$ cat src/rtl/pla_pkg.sv
// Shared code-word definitions and the decode table used by the PLA encoder and decoder.
`timescale 1ns/1ps
package pla_pkg;

  localparam int CODE_W  = 4;
  localparam int XYZ_W   = 3;
  localparam int ENTRY_W = XYZ_W + 2;

  // Code words {A,B,C,D}; the name gives the xyz value each one decodes to.
  localparam logic [CODE_W-1:0] CODE_XYZ_000 = 4'b0100;
  localparam logic [CODE_W-1:0] CODE_XYZ_001 = 4'b1101;
  localparam logic [CODE_W-1:0] CODE_XYZ_010 = 4'b0001;
  localparam logic [CODE_W-1:0] CODE_XYZ_011 = 4'b1010;
  localparam logic [CODE_W-1:0] CODE_XYZ_101 = 4'b1011;
  localparam logic [CODE_W-1:0] CODE_XYZ_110 = 4'b1100;
  localparam logic [CODE_W-1:0] CODE_XYZ_111 = 4'b0101;
  // xyz 010 and 100 both encode to this word; the decoder reports 010.
  localparam logic [CODE_W-1:0] CODE_AMB     = CODE_XYZ_010;

  typedef struct packed {
    logic [XYZ_W-1:0] xyz;
    logic             amb;
    logic             err;
  } result_t;

  function automatic result_t decode_code(input logic [CODE_W-1:0] code);
    result_t r;
    r = '{xyz: 3'b000, amb: 1'b0, err: 1'b0};
    unique case (code)
      CODE_XYZ_000: r.xyz = 3'b000;
      CODE_XYZ_001: r.xyz = 3'b001;
      CODE_AMB:     begin r.xyz = 3'b010; r.amb = 1'b1; end
      CODE_XYZ_011: r.xyz = 3'b011;
      CODE_XYZ_101: r.xyz = 3'b101;
      CODE_XYZ_110: r.xyz = 3'b110;
      CODE_XYZ_111: r.xyz = 3'b111;
      default:      r.err = 1'b1;
    endcase
    return r;
  endfunction

endpackage

$ cat src/rtl/pla_fifo.sv
// Result buffer between the decoder and its consumer: DEPTH entries, power of two.
`timescale 1ns/1ps
module pla_fifo import pla_pkg::*; #(
  parameter int DEPTH = 2,
  parameter int WIDTH = ENTRY_W
) (
  input  logic             clk,
  input  logic             rst_n,
  input  logic             push,
  input  logic [WIDTH-1:0] wdata,
  input  logic             pop,
  output logic [WIDTH-1:0] rdata,
  output logic             full,
  output logic             empty
);

  localparam int PTR_W = $clog2(DEPTH);
  localparam int CNT_W = $clog2(DEPTH + 1);

  logic [WIDTH-1:0] mem [DEPTH];
  logic [PTR_W-1:0] wr_ptr, rd_ptr;
  logic [CNT_W-1:0] cnt_q, cnt_d;
  logic             push_en, pop_en;

  assign full    = (cnt_q == CNT_W'(DEPTH));
  assign empty   = (cnt_q == '0);
  assign push_en = push & ~full;
  assign pop_en  = pop & ~empty;
  assign rdata   = mem[rd_ptr];

  // NOTE: every output of a combinational block gets a default first, so no path leaves it unassigned and a latch is never inferred.
  always_comb begin
    cnt_d = cnt_q;
    unique case ({push_en, pop_en})
      2'b10:   cnt_d = cnt_q + 1'b1;
      2'b01:   cnt_d = cnt_q - 1'b1;
      default: ;
    endcase
  end

  // NOTE: state uses non-blocking assignments so every flop samples pre-edge values regardless of block order.
  always_ff @(posedge clk or negedge rst_n) begin
    if (!rst_n) begin
      wr_ptr <= '0;
      rd_ptr <= '0;
      cnt_q  <= '0;
    end else begin
      cnt_q <= cnt_d;
      if (push_en) wr_ptr <= wr_ptr + 1'b1;  // power-of-two depth: wraps naturally
      if (pop_en)  rd_ptr <= rd_ptr + 1'b1;
    end
  end

  // NOTE: the storage array is not reset; an entry is only visible once the count covers it, so reset only needs the pointers and count.
  always_ff @(posedge clk) begin
    if (push_en) mem[wr_ptr] <= wdata;
  end

endmodule

$ cat src/rtl/pla_decode.sv
// PLA code-word decoder with a ready/valid result FIFO and optional error counter
// (enabled by defining PLA_DECODE_ERRCNT_EN; otherwise err_cnt is tied to 0).
`timescale 1ns/1ps
module pla_decode import pla_pkg::*; #(
  parameter int DEPTH = 2,
  parameter int CNT_W = 8
) (
  input  logic              clk,
  input  logic              rst_n,
  input  logic [CODE_W-1:0] code_i,
  input  logic              in_valid,
  output logic              in_ready,
  output logic [XYZ_W-1:0]  xyz_o,
  output logic              amb_o,
  output logic              err_o,
  output logic              out_valid,
  input  logic              out_ready,
  input  logic              err_clr,
  output logic [CNT_W-1:0]  err_cnt
);

  result_t dec, head;
  logic    ready_q, full, empty, push, pop;

  // Holds in_ready low through reset and releases it on the first edge after.
  always_ff @(posedge clk or negedge rst_n) begin
    if (!rst_n) ready_q <= 1'b0;
    else        ready_q <= 1'b1;
  end

  assign dec       = decode_code(code_i);
  assign in_ready  = ready_q & ~full;
  assign push      = in_valid & in_ready;
  assign out_valid = ~empty;
  assign pop       = out_valid & out_ready;

  pla_fifo #(.DEPTH(DEPTH), .WIDTH(ENTRY_W)) u_fifo (
    .clk   (clk),
    .rst_n (rst_n),
    .push  (push),
    .wdata (dec),
    .pop   (pop),
    .rdata (head),
    .full  (full),
    .empty (empty)
  );

  // Outputs read zero while empty so nothing stale shows after reset.
  assign xyz_o = out_valid ? head.xyz : '0;
  assign amb_o = out_valid & head.amb;
  assign err_o = out_valid & head.err;

`ifdef PLA_DECODE_ERRCNT_EN
  logic [CNT_W-1:0] err_cnt_q;

  always_ff @(posedge clk or negedge rst_n) begin
    if (!rst_n)                             err_cnt_q <= '0;
    else if (err_clr)                       err_cnt_q <= '0;
    else if (push && dec.err && !(&err_cnt_q)) err_cnt_q <= err_cnt_q + 1'b1;
  end

  assign err_cnt = err_cnt_q;
`else
  logic unused_err_clr;
  assign unused_err_clr = err_clr;
  assign err_cnt        = '0;
`endif

endmodule

$ cat config.mk
export PLATFORM = asap7
export DESIGN_NAME = pla_decode
export DESIGN_NICKNAME = d
export VERILOG_FILES = /design/src/rtl/pla_pkg.sv /design/src/rtl/pla_fifo.sv /design/src/rtl/pla_decode.sv
export SDC_FILE = /design/constraint.sdc
export NUM_CORES = 1
export LEC_CHECK = 0
export BUFFER_PORTS_ARGS = -buffer_cell BUFx4_ASAP7_75t_R
export CAP_MARGIN = 10
export CORE_ASPECT_RATIO = 1.25
export CORE_UTILIZATION = 40
export CORNER = TC
export CTS_CLUSTER_SIZE = 40
export DETAILED_ROUTE_END_ITERATION = 10
export HOLD_SLACK_MARGIN = 15.0
export SETUP_SLACK_MARGIN = 10.0
export SLEW_MARGIN = 0
export SYNTH_ARGS = -nofsm -noshare
export SYNTH_HDL_FRONTEND = slang
export SYNTH_SLANG_ARGS = --single-unit
$ cat constraint.sdc
# times in ps, capacitances in fF
create_clock -name clk -period 280 [get_ports clk]
set_clock_uncertainty 5 [all_clocks]
set_input_delay 42 -clock clk [delete_from_list [all_inputs] [get_ports clk]]
set_output_delay 42 -clock clk [all_outputs]
set_load 5 [all_outputs]
==> results of run 1 <==
-- where the power goes --
| part | switching [mW] | total (mW) | internal (mW) |
|---|---|---|---|
| clock | 0.0193 | 0.0338 | 0.0145 |
| combinational | 0.0792 | 0.162 | 0.0825 |
| sequential | 0.0155 | 0.123 | 0.107 |
| total | 0.114 | 0.318 | 0.204 |
-- per-stage QoR --
stage	utilization (%)	area, um2
floorplan	-	12.92
finish	53.65	15.66
CTS	53.05	15.48
detailed placement	50.85	14.84
global route	53.65	15.66
global placement	50.85	14.84
-- critical path: stages, from the launching register on --
cell	delay, ps
DFFASRHQNx1	79
NAND2x2	32
OA211x2	33
BUFx4	29
-- layout make-up --
| type | count | area (um2) |
|---|---|---|
| repair buffers | 20 | 1.983 |
| flip-flops and latches | 15 | 4.811 |
| tie cells | 14 | 0.6124 |
| fillers | 185 | 13.53 |
| multi-input cells | 58 | 5.861 |
| well taps | 44 | 1.283 |
| inverters | 18 | 0.8165 |
| clock buffers | 4 | 0.2916 |
-- registers in the layout, indices dropped and copies added (netlist names) --
name,flops
u_fifo.rd_ptr,1
ready_q,1
u_fifo.mem,10
u_fifo.cnt_q,2
u_fifo.wr_ptr,1
-- logic make-up (layout without fill, tap and decap cells) --
group | Yosys count | count (layout) | synth area share, %
other | 2 | 14 | 0.7059
XOR/XNOR | 2 | 2 | 2.588
flip-flops | 15 | 15 | 38.82
AO/OA/AOI/OAI | 32 | 32 | 26.82
AND/OR/NAND/NOR | 24 | 24 | 17.41
buffers and inverters | 29 | 42 | 13.65
-- routing by layer --
layer  vias up  wire length [um]  global-route usage [%]
M6           0                 0                       0
M3          30               100                   8.809
M5           0                12                   3.166
M1         375                 -                       -
M7           -                 0                       0
M2         475                81                   9.381
M4          16                 9                   1.148
-- cell usage in the layout (no fill, tap or decap) --
cell,count
OR2x2,1
NAND2x1,7
AND2x2,4
TIELOx1,8
AO32x1,1
AND4x1,3
INVx1,16
NAND2x2,1
BUFx6f,1
BUFx2,6
NOR2x1,1
BUFx3,3
OA211x2,7
TIEHIx1,6
XNOR2x2,2
OR3x1,2
AO21x1,13
OAI21x1,2
AND3x1,4
INVx2,2
AOI21x1,1
OR4x1,1
DFFHQNx1,10
DFFASRHQNx1,5
BUFx4,14
AO221x1,2
OA21x2,6
-- what timing repair did --
action / CTS / global route
setup buffers: 1 / 2
endpoints found under the setup margin: 5 / 5
hold endpoints to repair: 5 / 0
pin swaps: 0 / 1
hold buffers: 2 / 0
gates resized for setup: 1 / 0
-- path summary, 6_finish.rpt --
kind / from / end / slack (ps) / cells past startpoint
setup / recovery: u_fifo.cnt_q[1]$_DFFE_PN0P_ / amb_o / 18 / 3
hold / removal: rst_n / u_fifo.cnt_q[0]$_DFFE_PN0P_ / 21 / 3
setup reg to reg: u_fifo.cnt_q[0]$_DFFE_PN0P_ / u_fifo.mem[0][4]$_DFFE_PP_ / 30 / 5
min in group clk: out_ready / u_fifo.cnt_q[1]$_DFFE_PN0P_ / 28 / 3
hold reg to reg: u_fifo.mem[0][1]$_DFFE_PP_ / u_fifo.mem[0][1]$_DFFE_PP_ / 50 / 1
max in group asynchronous: rst_n / u_fifo.wr_ptr$_DFFE_PN0P_ / 235 / 3
==> flow_summary.yaml, run 1 <==
timing:
  finalHoldViolCount: 0
  timing.hold.ws_ps: 20.80
  worst_pin_slew_ps: 55.38
  final_worst_path_period_share_pct: 93.68
  grt_setup_unrepaired: "no"
  max_freq_mhz: 3812
  max-slew-margin-rel_pct: 82.69
  fin_tns_setup_ps: 0
  layout_setup_ws_ps: 17.68
  final_period_minus_worst_setup_slack_ps: 262.3
  report.final.slew_viol_count: 0
  finalSetupViolCount: 0
yosys:
  synth.area.top_cells: "DFFHQNx1 24%, DFFASRHQNx1 15%, AO21x1 9.2%, OA211x2 6.6%, BUFx2 5.9%"
  seq_area_frac_synth_pct: 38.82
  yosys.cell_types.count: 24
  yosysTopAreaCellShare_pct: 23.53
  ys.warnings.count: 1
  synth_async_sr_flop_share_pct: 33.33
  cell_area_after_technology_mapping_um2: 12.39
  post-synth-top-count-cell: "INVx1"
  synth.largest_area_cell: "DFFHQNx1"
  post_synth_most_frequent_cells: "16 x INVx1, 13 x AO21x1, 10 x BUFx2, 10 x DFFHQNx1, 8 x NAND2x1"
  gate_count_of_the_mapped_netlist: 104
  postSynthRegisterBits: 15
  postSynthAreaPerCell_um2: 0.1192
  most_frequently_used_flop_master_after_synthesis: "DFFHQNx1"
detailed_routing:
  viasPerCell: 5.179
  ant_nets: 0
  drc: 0
  detailedRoute.firstIterationViolations: 17
  drtPass1Iterations: 2
  num_vias: 896
  avgRoutedWirePerCell_um: 1.179
  postRouteWirelength_um: 204
clock_network:
  root_buffer_cell: "BUFx2"
  clock_sink_count: 15
  clock_path_buffers: 2
  cts.clk_slew.worst_paths_ps: 25
  clock_tree_from_tritoncts: "built"
  h-tree-depth: 1
  insertion_delay_ps: 42
  number_of_buffers_created_by_cts: 3
placed_design:
  port_buffers: 14
  dpl_worst_slack_ps: 47.82
  hpwl_um: 160.7
  numPlacedInstances: 164
  place.gp.congestion: 0.4778
cells_and_area:
  nNetsFinal: 139
  antenna_diode_instance_count: 0
  finalNonFillerCells: 173
  fraction_of_final_layout_cells_with_drive_strength_greater_than_1_pct: 36.43
  area_growth_pct: 26.35
global_route:
  first_pass_grt_wire_length_um: 337
  first_global_vias: 872
  grt_usage_pct: 4.583
  globalRoute.totalOverflow: 0
  pin_count_of_the_biggest_net_entering_global_routing: 14
die:
  core_region_area_um2: 29.19
  die-width_um: 6.978
  io-pin-count: 24
  die_height_um: 8.223
  die_area_um2: 57.38
  initial_utilization_pct: 42.46
  rows: 22
pwr:
  vdd_drop_max_mv: 8.030
  total_power_mw: 0.3183
  pwr_density_cell_nw_per_um2: 20330
  power_leakage_nw: 11.47
setup_path:
  criticalPathCategory: "reg -> out"
  worstPathArrival_ps: 215
  worst-path-max-fanout: 7
  setup.worst_path.start_class: "flop"
  timing.critical_path.to_type: "output pin"
  worstPathRequired_ps: 233
worst_hold_path:
  holdCritPathClass: "in -> async"
flow_run:
  cap_violations: 0
run_status:
  run_status: "completed"
Note: power is estimated with default switching activity, not from simulation.
==> run 2: changes to the inputs <==
--- a/config.mk
+++ b/config.mk
@@ -10,6 +10,7 @@
 export CORE_ASPECT_RATIO = 1.25
 export CORE_UTILIZATION = 40
 export CORNER = TC
+export CTS_BUF_LIST = BUFx8_ASAP7_75t_R
 export CTS_CLUSTER_SIZE = 40
 export DETAILED_ROUTE_END_ITERATION = 10
 export HOLD_SLACK_MARGIN = 15.0
==> flow_summary.yaml, run 2 (synthesis gave the netlist of run 1 again) <==
run_status:
  run_status: "completed"
placed_design:
  post_dp_cell_area_um2: 14.84
  port_buffers: 14
  hpwl_um: 160.7
  place.gp.congestion: 0.4778
timing:
  worst_pin_slew_ps: 56.86
  max_freq_mhz: 3785
  fin_tns_setup_ps: 0
  max-slew-margin-rel_pct: 82.23
  finalSetupViolCount: 0
  report.final.slew_viol_count: 0
  grt_setup_unrepaired: "no"
  final_period_minus_worst_setup_slack_ps: 264.2
  finalHoldViolCount: 0
  final_worst_path_period_share_pct: 94.36
clock_network:
  clock_path_buffers: 2
  clock_tree_from_tritoncts: "built"
  root_buffer_cell: "BUFx8"
  insertion_delay_ps: 43
  cts.clk_slew.worst_paths_ps: 12
  number_of_buffers_created_by_cts: 3
  clock_sink_count: 15
  h-tree-depth: 1
detailed_routing:
  ant_nets: 0
  routedLengthm2_um: 79
  m3RoutedLength_um: 99
  postRouteWirelength_um: 206
  viasPerCell: 5.257
  drtPass1Iterations: 2
  num_vias: 899
  detailedRoute.firstIterationViolations: 20
  avgRoutedWirePerCell_um: 1.205
  drc: 0
  wl_m4_um: 13
cells_and_area:
  fraction_of_final_layout_cells_with_drive_strength_greater_than_1_pct: 34.65
  biggestRegsByFlops: "u_fifo.mem x10, u_fifo.cnt_q x2"
  area_growth_pct: 27.18
  number_of_flip_flops_in_the_largest_register: 10
  postLayoutCellArea_um2: 15.76
  seqCellArea_um2: 4.811
  most-common-layout-cells: "17 x INVx1, 14 x BUFx4, 13 x AO21x1"
  largest_register: "u_fifo.mem"
  nNetsFinal: 137
  layout_commonest_cell: "INVx1"
  nFillCells: 181
  antenna_diode_instance_count: 0
  multi_input_logic_area_um2: 5.861
die:
  initial_utilization_pct: 42.46
  die_height_um: 8.223
  rows: 22
  core_region_area_um2: 29.19
  die_area_um2: 57.38
  die-width_um: 6.978
  io-pin-count: 24
pwr:
  pwr_density_cell_nw_per_um2: 21670
  power_leakage_nw: 11.65
  vdd_drop_max_mv: 9.432
global_route:
  first_pass_grt_wire_length_um: 341
  pin_count_of_the_biggest_net_entering_global_routing: 14
  first_global_vias: 871
  grt_usage_pct: 4.734
  globalRoute.totalOverflow: 0
setup_path:
  criticalPathCategory: "reg -> out"
  worstPathRequired_ps: 233
  worstPathArrival_ps: 217
  setup.worst_path.start_class: "flop"
  timing.critical_path.to_type: "output pin"
  worst-path-max-fanout: 7
flow_run:
  cap_violations: 0
worst_hold_path:
  holdCritPathClass: "in -> async"
## run 2: cell count changes in the layout (fill, tap and decap cells not counted)
cell	change
BUFx8	+3
INVx1	+1
BUFx3	-2
BUFx2	-4
## run 2: cell type report
cell class                      count  share of cell area [%]
Sequential cell                    15                   30.53
Clock buffer                        3                   3.330
Clock inverter                      1                  0.2775
Timing Repair Buffer               18                   11.47
Multi-Input combinational cell     58                   37.19
Tie cell                           14                   3.885
Tap cell                           44                   8.141
Inverter                           18                   5.180
## run 2: power by group
part,internal (mW),total (mW),switching (mW)
sequential,0.108,0.124,0.0158
clock,0.0370,0.0578,0.0208
combinational,0.0812,0.160,0.0785
## run 2: path summary, 6_finish.rpt
kind / startpoint / end / slack [ps] / cells after the start
max in group asynchronous: rst_n / ready_q$_DFF_PN0_ / 233 / 3
worst max register to register: u_fifo.cnt_q[0]$_DFFE_PN0P_ / u_fifo.mem[0][4]$_DFFE_PP_ / 45 / 4
worst max-delay path: u_fifo.cnt_q[1]$_DFFE_PN0P_ / amb_o / 16 / 3
worst min register to register: u_fifo.mem[0][1]$_DFFE_PP_ / u_fifo.mem[0][1]$_DFFE_PP_ / 50 / 1
worst min-delay path: rst_n / u_fifo.cnt_q[0]$_DFFE_PN0P_ / 23 / 3
min in group clk: out_ready / u_fifo.cnt_q[0]$_DFFE_PN0P_ / 31 / 2
## run 2: layer usage
| layer | global-route usage (%) | part of all wire (%) |
|---|---|---|
| M2 | 9.316 | 38 |
| M3 | 8.864 | 48 |
| M4 | 1.578 | 6.3 |
| M5 | 3.608 | 6.8 |
| M6 | 0 | 0 |
| M7 | 0 | 0 |
## run 2: critical path: stages, from the launching register on
cell	delay [ps]
DFFASRHQNx1	76
NAND2x2	23
OA211x2	42
BUFx4	32
## run 2: what timing repair did
item | CTS | global route
hold buffers | 2 | 0
hold endpoints to repair | 5 | 0
endpoints found under the setup margin | 5 | 0
setup buffers | 1 | 0
resized for setup | 1 | 0
## run 2: through the flow
step           instances  worst slack (ps)  utilization [%]  hold slack, ps  power (mW)
3_5_place_dp         164             47.82            50.85           36.91      0.2796
5_1_grt              171             10.36            54.00           24.92      0.3541
3_3_place_gp         164             47.82            50.85           36.83      0.2776
6_report             171             15.78            54.00           23.40      0.3415
4_1_cts              171             14.80            54.00           23.51      0.3438
2_1_floorplan        116             65.18                -           15.84      0.2516
==> run 3: changes to the inputs <==
==> constraint.sdc (replaced) <==
# times in ps, capacitances in fF
create_clock -name clk -period 290 [get_ports clk]
set_clock_uncertainty 5 [all_clocks]
set_input_delay 43.5 -clock clk [delete_from_list [all_inputs] [get_ports clk]]
set_output_delay 43.5 -clock clk [all_outputs]
set_load 5 [all_outputs]
==> flow_summary.yaml, run 3 (synthesis gave the netlist of run 1 again) <==
timing:
  max_freq_mhz: 3684
  finalSetupViolCount: 0
  report.final.slew_viol_count: 0
  grt_setup_unrepaired: "no"
  fin_tns_setup_ps: 0
  finalHoldViolCount: 0
  max-slew-margin-rel_pct: 82.70
  final_period_minus_worst_setup_slack_ps: 271.5
  layout_setup_ws_ps: 18.52
  worst_pin_slew_ps: 55.35
  final_worst_path_period_share_pct: 93.61
global_route:
  grt_usage_pct: 4.862
  globalRoute.totalOverflow: 0
  globalRoutem3Util_pct: 8.864
  first_global_vias: 886
  busiest_layer: "M2"
  pin_count_of_the_biggest_net_entering_global_routing: 14
  global_route.usage.m2_pct: 10.12
  global_route.usage.m4_pct: 1.363
  first_pass_grt_wire_length_um: 355
cells_and_area:
  area_growth_pct: 26.71
  antenna_diode_instance_count: 0
  fraction_of_final_layout_cells_with_drive_strength_greater_than_1_pct: 33.86
  seqCellArea_um2: 4.811
  most-common-layout-cells: "17 x INVx1, 14 x BUFx4, 13 x AO21x1"
  multi_input_logic_area_um2: 5.803
  largest_register: "u_fifo.mem"
  nFillCells: 181
  number_of_flip_flops_in_the_largest_register: 10
  postLayoutCellArea_um2: 15.70
  biggestRegsByFlops: "u_fifo.mem x10, u_fifo.cnt_q x2"
  layout_commonest_cell: "INVx1"
  nNetsFinal: 137
clock_network:
  clock_path_buffers: 2
  insertion_delay_ps: 43
  h-tree-depth: 1
  clock_sink_count: 15
  postCtsResizedCells: 0
  clock_tree_from_tritoncts: "built"
  cts.clk_slew.worst_paths_ps: 13
  root_buffer_cell: "BUFx8"
  number_of_buffers_created_by_cts: 3
placed_design:
  dpl_worst_slack_ps: 55.67
  port_buffers: 14
  place.gp.congestion: 0.4777
  post_dp_cell_area_um2: 14.84
  hpwl_um: 163.5
detailed_routing:
  avgRoutedWirePerCell_um: 1.246
  ant_nets: 0
  drtPass1Iterations: 2
  viasPerCell: 5.292
  num_vias: 905
  postRouteWirelength_um: 213
  routedLengthm2_um: 83
  m3RoutedLength_um: 99
  wl_m4_um: 13
  detailedRoute.firstIterationViolations: 28
  drc: 0
pwr:
  power.internal_mw: 0.2183
  power_share_of_the_clock_group_pct: 17.1
  power.share.switching_pct: 33.78
  vdd_drop_max_mv: 8.112
  net-switching-power_mw: 0.1113
  p_comb_share_pct: 46.6
  power_leakage_nw: 11.59
  pwr_density_cell_nw_per_um2: 20990
  sequentialPowerShare_pct: 36.2
setup_path:
  slowest_stage: "DFFASRHQNx1"
  path_delay_family: "flip-flops"
  timing.reg2reg.worst_path_depth: 4
  setup.worst_path.start_class: "flop"
  criticalPathCategory: "reg -> out"
  crit_buf_inv: 1
  timing.critical_path.to_type: "output pin"
  cp_slowest_stage_delay_ps: 71
  worstPathRequired_ps: 242
  cp_cell_sequence: "NAND2x1, OA211x2, BUFx4"
  cp.depth: 3
  worst-path-max-fanout: 7
  worstPathArrival_ps: 223
run_status:
  run_status: "completed"
die:
  die_height_um: 8.223
  initial_utilization_pct: 42.46
  core_region_area_um2: 29.19
  die_area_um2: 57.38
  die-width_um: 6.978
  io-pin-count: 24
  rows: 22
flow_run:
  cap_violations: 0
worst_hold_path:
  holdCritPathClass: "in -> async"
[run 3: through the flow]
stage | util, % | power [mW] | cells | hold WS (ps)
finish | 53.80 | 0.3297 | 171 | 24.52
global route | 53.80 | 0.3418 | 171 | 25.27
CTS | 53.80 | 0.3317 | 171 | 24.74
detailed placement | 50.85 | 0.2702 | 164 | 38.38
global placement | 50.85 | 0.2681 | 164 | 38.33
floorplan | - | 0.2429 | 116 | 17.34
[run 3: worst reg2reg max path, stage by stage (launching register included)]
cell and delay, ps:
DFFASRHQNx1 71, INVx2 12, OA211x2 58, NAND2x1 41, OA21x2 32
[run 3: path summary, 6_finish.rpt]
path / start / endpoint / slack [ps]
worst max-delay path: u_fifo.cnt_q[1]$_DFFE_PN0P_ / amb_o / 19
worst min-delay path: rst_n / u_fifo.cnt_q[1]$_DFFE_PN0P_ / 25
worst max register to register: ready_q$_DFF_PN0_ / u_fifo.mem[0][4]$_DFFE_PP_ / 60
worst min register to register: u_fifo.mem[0][1]$_DFFE_PP_ / u_fifo.mem[0][1]$_DFFE_PP_ / 51
max in group asynchronous: rst_n / u_fifo.cnt_q[0]$_DFFE_PN0P_ / 242
min in group clk: out_ready / u_fifo.cnt_q[0]$_DFFE_PN0P_ / 33
[run 3: cell type report]
cell class | instances | area share [%]
tie | 14 | 3.900
inverter | 18 | 5.200
tap | 44 | 8.171
clock buffer | 3 | 3.343
multi-input combinational | 58 | 36.95
timing repair buffer | 18 | 11.51
sequential | 15 | 30.64
clock inverter | 1 | 0.2786
[run 3: power by group through the flow]
stage | clock network (mW) | logic, mW | registers [mW]
after CTS | 0.0570 | 0.155 | 0.120
after global placement | 0 | 0.140 | 0.128
after floorplan | 0 | 0.123 | 0.120
after detailed placement | 0 | 0.141 | 0.129
final | 0.0565 | 0.154 | 0.119
after global routing | 0.0588 | 0.162 | 0.121
[run 3: repair_timing]
item                                   4_1_cts  5_1_grt
endpoints found under the hold margin        5        0
hold buffers                                 2        0
setup endpoints to repair                    3        0
setup buffers                                1        0
[run 3: layer usage]
| layer | vias to the layer above | part of all wire [%] |
|---|---|---|
| M6 | 0 | 0 |
| M3 | 40 | 46 |
| M1 | 371 | - |
| M7 | - | 0 |
| M4 | 17 | 6.1 |
| M5 | 0 | 7.5 |
| M2 | 477 | 39 |
